## config.mk

```make
export PLATFORM = ihp-sg13g2
export DESIGN_NAME = pipe_stage_reg
export DESIGN_NICKNAME = d
export VERILOG_FILES = /design/src/rtl/pipe_stage_reg_pkg.sv /design/src/rtl/pipe_stage_reg_sat_cnt.sv /design/src/rtl/pipe_stage_reg.sv
export SDC_FILE = /design/constraint.sdc
export NUM_CORES = 1
export LEC_CHECK = 0
export ABC_CLOCK_PERIOD_IN_PS = 3660
export BUFFER_PORTS_ARGS = -buffer_cell sg13g2_buf_2
export CAP_MARGIN = 10
export CELL_PAD_IN_SITES_DETAIL_PLACEMENT = 1
export CELL_PAD_IN_SITES_GLOBAL_PLACEMENT = 1
export CORE_AREA = 20 20 207 210
export DETAILED_ROUTE_END_ITERATION = 12
export DIE_AREA = 0 0 227 230
export PLACE_DENSITY = 0.95
export SYNTH_ARGS = -nofsm -noshare
export SYNTH_HDL_FRONTEND = slang
export SYNTH_SLANG_ARGS = --single-unit
```

## constraint.sdc

```tcl
create_clock -name clk -period 3.66 [get_ports clk]
set_input_delay 0.183 -clock clk [delete_from_list [all_inputs] [get_ports clk]]
set_output_delay 0.183 -clock clk [all_outputs]
set_load 0.005 [all_outputs]
```

## src/rtl/pipe_stage_reg_pkg.sv

```systemverilog
`default_nettype none
// ============================================================================
// Module      : pipe_stage_reg_pkg
// Description : Shared pipeline constants: stall levels, zero word, stage
//               indices into the global stall vector and per-stage NOP
//               payloads for the pipeline stage registers.
// Revision    : 1.0 - initial release
// ============================================================================
package pipe_stage_reg_pkg;

    // Stall vector levels
    localparam logic STOP     = 1'b1;
    localparam logic NOT_STOP = 1'b0;

    localparam logic [31:0] ZERO_32H = 32'h0000_0000;

    // Upstream stall-bit index of each stage register
    localparam int STAGE_IF  = 1;
    localparam int STAGE_ID  = 2;
    localparam int STAGE_EX  = 3;
    localparam int STAGE_MEM = 4;

    // Default payload width and NOP payloads per instance
    localparam int PAYLOAD_W = 160;
    localparam logic [PAYLOAD_W-1:0] NOP_ID_EX  = '0;
    localparam logic [PAYLOAD_W-1:0] NOP_EX_MEM = '0;
    localparam logic [PAYLOAD_W-1:0] NOP_MEM_WB = '0;

endpackage : pipe_stage_reg_pkg
`default_nettype wire

```

## src/rtl/pipe_stage_reg_sat_cnt.sv

```systemverilog
`default_nettype none
// ============================================================================
// Module      : sat_cnt
// Description : Saturating up-counter with synchronous clear. Clear has
//               priority over increment; the count sticks at all-ones.
// Revision    : 1.0 - initial release
// ============================================================================
module sat_cnt #(
    parameter int CNT_W = 16
) (
    input  logic             clk,
    input  logic             reset,
    input  logic             i_inc,
    input  logic             i_clr,
    output logic [CNT_W-1:0] o_cnt
);

    logic [CNT_W-1:0] r_cnt;
    logic             w_at_max;

    assign w_at_max = &r_cnt;

    // Count up on i_inc until all-ones, zero on i_clr
    always_ff @(posedge clk or negedge reset) begin
        if (!reset) begin
            r_cnt <= '0;
        end else if (i_clr) begin
            r_cnt <= '0;
        end else if (i_inc && !w_at_max) begin
            r_cnt <= r_cnt + 1'b1;
        end
    end

    assign o_cnt = r_cnt;

endmodule : sat_cnt
`default_nettype wire

```

## src/rtl/pipe_stage_reg.sv

```systemverilog
`default_nettype none
// ============================================================================
// Module      : pipe_stage_reg
// Description : Parametrised pipeline stage register with valid bit, flush,
//               selectable bubble mode and saturating stall/bubble counters.
// Revision    : 1.0 - initial release
// ============================================================================
module pipe_stage_reg
    import pipe_stage_reg_pkg::*;
#(
    parameter int                DATA_W          = PAYLOAD_W,
    parameter int                STALL_W         = 6,
    parameter int                STAGE           = STAGE_ID,
    parameter logic [DATA_W-1:0] NOP_VALUE       = '0,
    parameter bit                CLEAR_ON_BUBBLE = 1'b1,
    parameter int                CNT_W           = 16
) (
    input  logic               clk,
    input  logic               reset,
    input  logic [STALL_W-1:0] stall,
    input  logic               flush,
    input  logic               in_valid,
    input  logic [DATA_W-1:0]  in_data,
    input  logic               in_dslot_next,
    output logic               out_valid,
    output logic [DATA_W-1:0]  out_data,
    output logic               out_dslot_next,
    input  logic               cnt_clr,
    output logic [CNT_W-1:0]   stall_cnt,
    output logic [CNT_W-1:0]   bubble_cnt
);

    // The downstream stall bit must exist inside the vector
    generate
        if (STAGE < 0 || STAGE > STALL_W - 2) begin : g_bad_stage
            $error("pipe_stage_reg: STAGE out of range 0..STALL_W-2");
        end
    endgenerate

    logic              r_valid;
    logic [DATA_W-1:0] r_data;
    logic              r_dslot;

    logic w_up_stall;
    logic w_dn_stall;
    logic w_bubble;
    logic w_stalled;

    assign w_up_stall = (stall[STAGE]   == STOP);
    assign w_dn_stall = (stall[STAGE+1] == STOP);
    // Upstream stopped while downstream keeps going: insert an empty slot.
    // The illegal pattern (upstream running, downstream stopped) falls
    // through to advance.
    assign w_bubble   = !flush && w_up_stall && !w_dn_stall;
    assign w_stalled  = !flush && w_up_stall;

    // Stage register: flush > bubble > advance > hold
    always_ff @(posedge clk or negedge reset) begin
        if (!reset) begin
            r_valid <= 1'b0;
            r_data  <= NOP_VALUE;
            r_dslot <= 1'b0;
        end else if (flush) begin
            r_valid <= 1'b0;
            r_data  <= NOP_VALUE;
            r_dslot <= 1'b0;
        end else if (w_bubble) begin
            // Delay-slot marker is deliberately kept across a bubble
            r_valid <= 1'b0;
            if (CLEAR_ON_BUBBLE) begin
                r_data <= NOP_VALUE;
            end
        end else if (!w_up_stall) begin
            r_valid <= in_valid;
            r_data  <= in_data;
            r_dslot <= in_dslot_next;
        end
    end

    assign out_valid      = r_valid;
    assign out_data       = r_data;
    assign out_dslot_next = r_dslot;

    sat_cnt #(
        .CNT_W (CNT_W)
    ) u_stall_cnt (
        .clk   (clk),
        .reset (reset),
        .i_inc (w_stalled),
        .i_clr (cnt_clr),
        .o_cnt (stall_cnt)
    );

    sat_cnt #(
        .CNT_W (CNT_W)
    ) u_bubble_cnt (
        .clk   (clk),
        .reset (reset),
        .i_inc (w_bubble),
        .i_clr (cnt_clr),
        .o_cnt (bubble_cnt)
    );

endmodule : pipe_stage_reg
`default_nettype wire

```

After elaboration in Yosys (flattened, before gate mapping):

Index checks and enable logic that the tools add are counted.

* word-level logic and storage cells: 36
* input bits: 172
* output and inout port bits: 194
* flip-flop bits (word level): 194

* eq/ne operators: 3
* reductions and logical operators: 13
* $add $sub $neg: 2
* muxes and demuxes: 13

Operators by type and width (number)
* 2-to-1 mux 160 bit: 3
* 2-to-1 mux 16 bit: 4
* adder 16 x 1 -> 16 bit, second input constant: 2
* AND reduction 16 bit: 2
* 2-to-1 mux 1 bit: 6
* logical AND 1 bit: 4
* zero test 1 bit: 4
* nonzero test 2 bit: 2
* != test 3 x 1 -> 1 bit, second input constant: 1
* != test 2 x 1 -> 1 bit, second input constant: 1
* != test 2 bit, second input constant: 1
* AND reduction 2 bit: 1

Depth between registers and ports, before layout:

Gate-level depths: netlist (run 1).

* word-level depth: 6
* mapped depth: 7

By module:

From an unflattened synthesis (run 1), not the netlist that was laid out.

* cells, all modules: 910
* area total of the unflattened synthesis: 16808.6 um2

By module, submodules not included
* pipe_stage_reg: area an instance 13713.2 um2, cells an instance 722, seq. area each 7936.2 um2, instances 1
* sat_cnt: area an instance 1547.7 um2, cells an instance 94, seq. area each 783.8 um2, instances 2

Worst setup path after synthesis (run 1):

No wires, ideal clock.

* path kind: reg2reg
* start point: register u_bubble_cnt.r_cnt[1], in the netlist u_bubble_cnt.o_cnt[1]
* end point: register u_bubble_cnt.r_cnt[10], in the netlist u_bubble_cnt.o_cnt[10]
* arrival: 1055 ps
* stages on the path, launching flop included: 7
* path slack: 2483 ps
* required time: 3538 ps
* cell sequence: dfrbpq_1 buf_8 nand4_1 nand3b_1 buf_4 nor4_1 mux2_1

* longest elaborated chain between the ends: 4
* elaborated cells between the ends (all ways): 7
* those cells by class: add/sub: 1; mux: 2; reduce/logical: 4

RTL lines
* start: declaration: RTL line pipe_stage_reg_sat_cnt.sv:18 `logic [CNT_W-1:0] r_cnt;`
* start signal: assignment: RTL line pipe_stage_reg_sat_cnt.sv:30 `r_cnt <= r_cnt + 1'b1;`
* parallel branches: the longest is 4 deep, another holds adder 16 x 1 -> 16 bit

Parallel ways; which one is timed is not known. The select of a mux whose other input is x is not followed.
A chain may end at the register's enable or synchronous reset.

Final worst setup path (run 1):

* start point: input flush
* end point: register r_data[37], in the netlist out_data[37]

* longest elaborated chain between the ends: 5
* elaborated cells between the ends (all ways): 6
* those cells by class: eq/ne: 1; mux: 2; reduce/logical: 3

RTL lines
* start: declaration: RTL line pipe_stage_reg.sv:21 `input logic flush,`
* zero test 1 bit: RTL line pipe_stage_reg.sv:54 `assign w_bubble = !flush && w_up_stall && !w_dn_stall;`
* logical AND 1 bit (2 in series): RTL line pipe_stage_reg.sv:54
* 2-to-1 mux 160 bit: RTL line pipe_stage_reg.sv:67 `end else if (w_bubble) begin`
* 2-to-1 mux 160 bit: RTL line pipe_stage_reg.sv:63 `end else if (flush) begin`
* end signal: assignment: RTL line pipe_stage_reg.sv:75 `r_data <= in_data;`
* end: declaration: RTL line pipe_stage_reg.sv:41 `logic [DATA_W-1:0] r_data;`

Several ways; a longest one is shown, not always the timed one.

==> results of run 1 <==
-- placed cells by master, fill, tap and decap left out, drive strengths merged, types with 10 or more instances in the layout --
cell / count
dlygate4sd3: 110
a21oi: 22
nor3: 14
nand3: 12
mux2: 10
buf: 502
a22oi: 161
nor2: 25
nor2b: 10
inv: 176
dfrbpq: 194
-- cell families after synthesis --
logic type,Yosys count,share of synthesized area [%]
buffers and inverters,225,9.65
flip-flops,194,67.4
multiplexers,10,1.29
AO/OA/AOI/OAI,194,14.6
AND/OR/NAND/NOR,106,7.06
-- power by group --
part / switching [mW] / internal, mW
Combinational: 0.198 / 0.187
Sequential: 0.0423 / 2.97
Clock: 0.725 / 1.30
Total: 0.965 / 4.45
-- routing by layer --
layer	global-route usage, %	vias up	wire length, um
Metal3	17.5	550	21300
Metal2	37.3	4331	30200
Metal4	1.61	23	5040
Metal1	-	3767	-
Metal5	0	-	174
-- path summary, 6_finish.rpt --
| path | slack [ns] | start | end |
|---|---|---|---|
| max | 1.65 | flush | out_data[37] |
| min reg2reg | 0.32 | u_bubble_cnt.o_cnt[15] | u_bubble_cnt.o_cnt[15] |
| max in group asynchronous | 2.38 | reset | out_data[58] |
| min | 0.005 | in_data[45] | out_data[45] |
| max reg2reg | 2.20 | u_bubble_cnt.o_cnt[1] | u_bubble_cnt.o_cnt[8] |
| min in group asynchronous | 0.08 | reset | out_data[101] |
-- cell type report --
type                       count  share of cell area, %
multi-input combinational    310                   15.5
sequential                   194                   45.4
clock buffer                  49                   7.18
clock inverter                 2                 0.0519
timing repair buffer         563                   27.4
inverter                     174                   4.52
-- synthesized netlist by cell type --
cell type  count
buf_8          1
nand3b_1       1
and3_1         4
or2_1          2
nand3_1       12
buf_4          1
buf_2         11
nand2_1        9
a221oi_1       2
a22oi_1      161
a21o_1         2
a21oi_1       22
nor4_2         1
or3_1          1
and4_1         3
dfrbpq_1     194
buf_1         38
nand2b_1       2
nor3_2         2
nor2_1        25
mux2_1        10
o21ai_1        7
nor3_1        12
inv_1        174
nor2b_1       10
nor4_1         8
nand4_1        9
and2_1         5
-- registers in the layout, summed over array words and instances (netlist names) --
signal              cells
out_valid               1
u_bubble_cnt.o_cnt     16
out_data              160
out_dslot_next          1
u_stall_cnt.o_cnt      16
-- through the flow --
stage	total power [mW]	hold WS [ns]	setup slack (ns)	instance area, um2
final	5.42	0.00520	1.65	21000
after global routing	5.53	-0.0186	1.52	21000
after CTS	5.34	0.000221	1.71	20900
after floorplan	3.09	0.236	2.48	14100
after global placement	3.28	0.285	1.86	17600
after detailed placement	3.30	0.306	1.75	17600
-- worst register-to-register path, stage by stage, from the launching register on --
cell and delay, ns:
dfrbpq_1 0.26, nand4_1 0.28, nand3b_1 0.33, nor4_1 0.27, mux2_1 0.21
-- timing repair --
item | 4_1_cts | 5_1_grt
hold buffers | 105 | 5
endpoints found under the hold margin | 104 | 5
gates resized for setup | 0 | 0
==> impl_metrics.toml, run 1 <==
[status]
run_status = "finished, violations left"
violations = "max-fanout violations"

[detailed_routing]
routedWlPerCell_um = 43.9
routed_wl_um = 56800
drt-initial-drc-count = 823
drc_errors = 0
ant_nets = 0
first_pass_iters = 5
vias = 8671
via_per_inst = 6.71

[finish]
fillers = 2170
fin_nets = 1464
register_area_um2 = 9500
final_cell_count_no_fill = 1292
drive_above_1_share_pct = 32.1
synthToLayoutAreaGrowth_pct = 48.5
fin_util_pct = 60.6
antenna_cells = 0
multi_input_area_um2 = 3250

[floorplanning]
ioPinCount = 366
die_height_um = 230
start_util_pct = 40.8
row_count = 49
die_w_um = 227
core-area_um2 = 34600
dieArea_um2 = 52200
n_tap_cell = 0

[sta]
slew_viol_final = 0
relSlewSlack_pct = 77.7
drv_fanout = 1
hold_violations = 0
fin_tns_setup_ns = 0
max_freq_mhz = 498
period_minus_slack_ns = 2.01
tightest_slew_ns = 0.559
setup_violations = 0
min_period_over_period_pct = 54.9
finClkSkew_ns = 0.00341
grt_setup_unrepaired = "false"

[worst_setup_path]
crit_path_max_fanout = 8
slowest_delay_ns = 0.45
cp.depth = 9
cp.arrival_ns = 2.26
startpoint_type = "input port"
slowest_stage = "nor2_1"
ff2ff_path_depth = 4
worstSetupPathType = "in -> reg"
worst_path_dominant_cell_family = "buffers and inverters"
critPathMostFrequentCell = "buf_1"
crit_path_end_kind = "register"
crit_buf_inv = 6
crit_required_ns = 3.91
path_cells = "dlygate4sd3_1 > buf_2 > nand2b_1 > nor2_1 > buf_1 > buf_1 > buf_1 > a22oi_1 > inv_1"

[synthesis]
yosysSeqAreaShare_pct = 67.4
yosys.cell_types.count = 28
yosys.area.top_type = "dfrbpq_1"
synthesis.area_um2 = 14100
ys_ff_latch = 194
syn_avg_cell_area_um2 = 19.4
synth_area_leaders = "dfrbpq_1 67%, a22oi_1 12%, inv_1 6.7%"
syn-num-nets = 901
yosys.area.top_type_share_pct = 67.4
yosysWarnings = 1
synthCells = 729

[cts]
clk_path_buf_depth = 3
clkLatencyLatePin_ns = 0.37
cts_root_buf = "buf_8"
numCtsBuffers = 49
cts-htree-levels = 5
cts.clk_slew.worst_paths_ns = 0.03
cts_setup_buffers = 0
clock_sinks = 194
cts_tree = "done"

[pwr]
p_per_area_nw_per_um2 = 259
p_leak_nw = 885
vdd_drop_max_mv = 4.86

[grt]
grt_pass1_wl_um = 76300
grt_start_max_net_pins = 17
grt_pass1_vias = 8395
grt.overflow.total = 0
track_usage_pct = 13.4
antenna_found_initial = 0

[place]
place_congestion = 0.632
port_buffers = 361
dp_hpwl_um = 35000
dp.cells = 1131

[run]
cap_violations = 0

[worst_hold_path]
min_path_type = "in -> reg"
timing.hold.worst_path_depth = 3
Note: power is estimated with default switching activity, not from simulation.
==> run 2, diff against run 1 <==
ABC_CLOCK_PERIOD_IN_PS = 2000   (was 3660)
CORE_AREA = 20 20 214 217   (was 20 20 207 210)
DIE_AREA = 0 0 234 237   (was 0 0 227 230)
PLACE_DENSITY = 0.89   (was 0.95)
clock period = 2 ns   (was 3.66 ns; I/O delays follow)
==> run 2 against run 1 <==
Against the previous run: die area increased by 6.2%; the run still ends with max-fanout violations unresolved; via count decreased by 0.51%; total power increased by 84%; clock power increased by 83%; first-iteration DRC count decreased by 14%; global-route usage decreased by 0.74 points; flip-flop and latch count unchanged; core utilization decreased by 1.8 points; clock skew increased by 0.00095 ns; wire length decreased by 3.4%; sequential power increased by 83%; critical path depth decreased by 5; critical endpoint is now u_bubble_cnt.o_cnt[9].
==> impl_metrics.toml, run 2 (synthesis gave the netlist of run 1 again) <==
[status]
run_status = "finished, violations left"
violations = "max-fanout violations"

[worst_setup_path]
worstSetupPathType = "reg -> reg"
slowest_delay_ns = 0.35
cp.arrival_ns = 1.73
slowest_stage = "nand3b_1"
path_cells = "nand4_1 > nand3b_1 > nor4_1 > mux2_1"
crit_path_max_fanout = 8
startpoint_type = "register"
crit_required_ns = 2.25
crit_path_end_kind = "register"

[detailed_routing]
metal2_length_um = 29500
wl_metal4_um = 4190
metal3_length_um = 21100
first_pass_iters = 4
routedWlPerCell_um = 40.5
drt-initial-drc-count = 707
ant_nets = 0
routed_wl_um = 54800
drc_errors = 0
vias = 8627
via_per_inst = 6.38

[sta]
grt_setup_unrepaired = "false"
finClkSkew_ns = 0.00436
setup_violations = 0
fin_tns_setup_ns = 0
slew_viol_final = 0
min_period_over_period_pct = 74.0
period_minus_slack_ns = 1.48
relSlewSlack_pct = 82.9
max_freq_mhz = 675
fin_hold_ws_ns = 0.105
drv_fanout = 1
tightest_slew_ns = 0.428
hold_violations = 0

[finish]
register_area_um2 = 9500
synthToLayoutAreaGrowth_pct = 55.5
final_cell_mix = "365 x buf_2, 194 x dfrbpq_1, 176 x inv_1"
largest_reg_flops = 160
fillers = 2370
final_area_um2 = 21900
drive_above_1_share_pct = 31.0
multi_input_area_um2 = 3250
fin_nets = 1525
final_common_cell = "buf_2"
antenna_cells = 0

[floorplanning]
die_height_um = 237
row_count = 51
start_util_pct = 37.8
n_tap_cell = 0
die_w_um = 234
dieArea_um2 = 55500
core-area_um2 = 37300
ioPinCount = 366

[grt]
grt_pass1_wl_um = 77300
grt_start_max_net_pins = 17
antenna_found_initial = 0
grt.overflow.total = 0
grt_pass1_vias = 8806
track_usage_pct = 12.7

[cts]
numCtsBuffers = 49
clk_path_buf_depth = 3
cts_tree = "done"
cts.clk_slew.worst_paths_ns = 0.03
cts-htree-levels = 5
clock_sinks = 194
clkLatencyLatePin_ns = 0.37
cts_root_buf = "buf_8"

[pwr]
vdd_drop_max_mv = 12.3
p_per_area_nw_per_um2 = 454
p_leak_nw = 1000
power_mw = 9.97

[place]
dp_hpwl_um = 33700
port_buffers = 361
placed_area_um2 = 17700
place_congestion = 0.615

[worst_hold_path]
min_path_type = "in -> reg"

[run]
cap_violations = 0
## run 2: power breakdown
group / total (mW) / internal (mW) / switching [mW]
clock network: 3.71 / 2.38 / 1.32
logic: 0.767 / 0.405 / 0.362
registers: 5.50 / 5.43 / 0.0702
## run 2: layer usage
layer | GRT usage (%) | vias up | part of all wire, %
Metal5 | 0 | - | 0.044
Metal4 | 1.32 | 2 | 7.6
Metal1 | - | 3882 | -
Metal2 | 35.1 | 4272 | 54
Metal3 | 16.8 | 471 | 38
## run 2: final timing paths
kind / from / to / slack [ns] / cells after the start
setup / recovery: u_bubble_cnt.o_cnt[1] / u_bubble_cnt.o_cnt[9] / 0.52 / 4
hold / removal: stall[2] / u_bubble_cnt.o_cnt[5] / 0.11 / 4
setup reg to reg: u_bubble_cnt.o_cnt[1] / u_bubble_cnt.o_cnt[9] / 0.52 / 4
hold reg to reg: u_bubble_cnt.o_cnt[3] / u_bubble_cnt.o_cnt[3] / 0.31 / 2
max in group asynchronous: reset / out_data[22] / 1.19 / 4
min in group asynchronous: reset / out_data[3] / 0.15 / 2
## run 2: critical path, delay by kind of cell (launching register included)
| kind | cells | cell delay [ns] |
|---|---|---|
| mux | 1 | 0.21 |
| simple gates | 3 | 0.90 |
| flops | 1 | 0.25 |
## run 2: stage by stage
| step | setup slack [ns] | instances | utilization [%] |
|---|---|---|---|
| global route | 0.360 | 1353 | 58.8 |
| detailed placement | 0.547 | 1137 | 47.6 |
| global placement | 0.600 | 1137 | 47.6 |
| floorplan | 0.823 | 729 | - |
| finish | 0.519 | 1353 | 58.8 |
| CTS | 0.539 | 1353 | 58.8 |
## run 2: cell type report
cell class	instances	share of cell area, %
inverter	174	4.32
sequential	194	43.3
clock inverter	2	0.0496
multi-input combinational	310	14.8
clock buffer	49	6.86
timing repair buffer	624	30.7
## run 2: what timing repair did
action | CTS | global route
hold buffers | 165 | 0
resized for setup | 0 | 0
endpoints found under the hold margin | 164 | 0
setup endpoints to repair | 0 | 0
setup buffers | 0 | 0
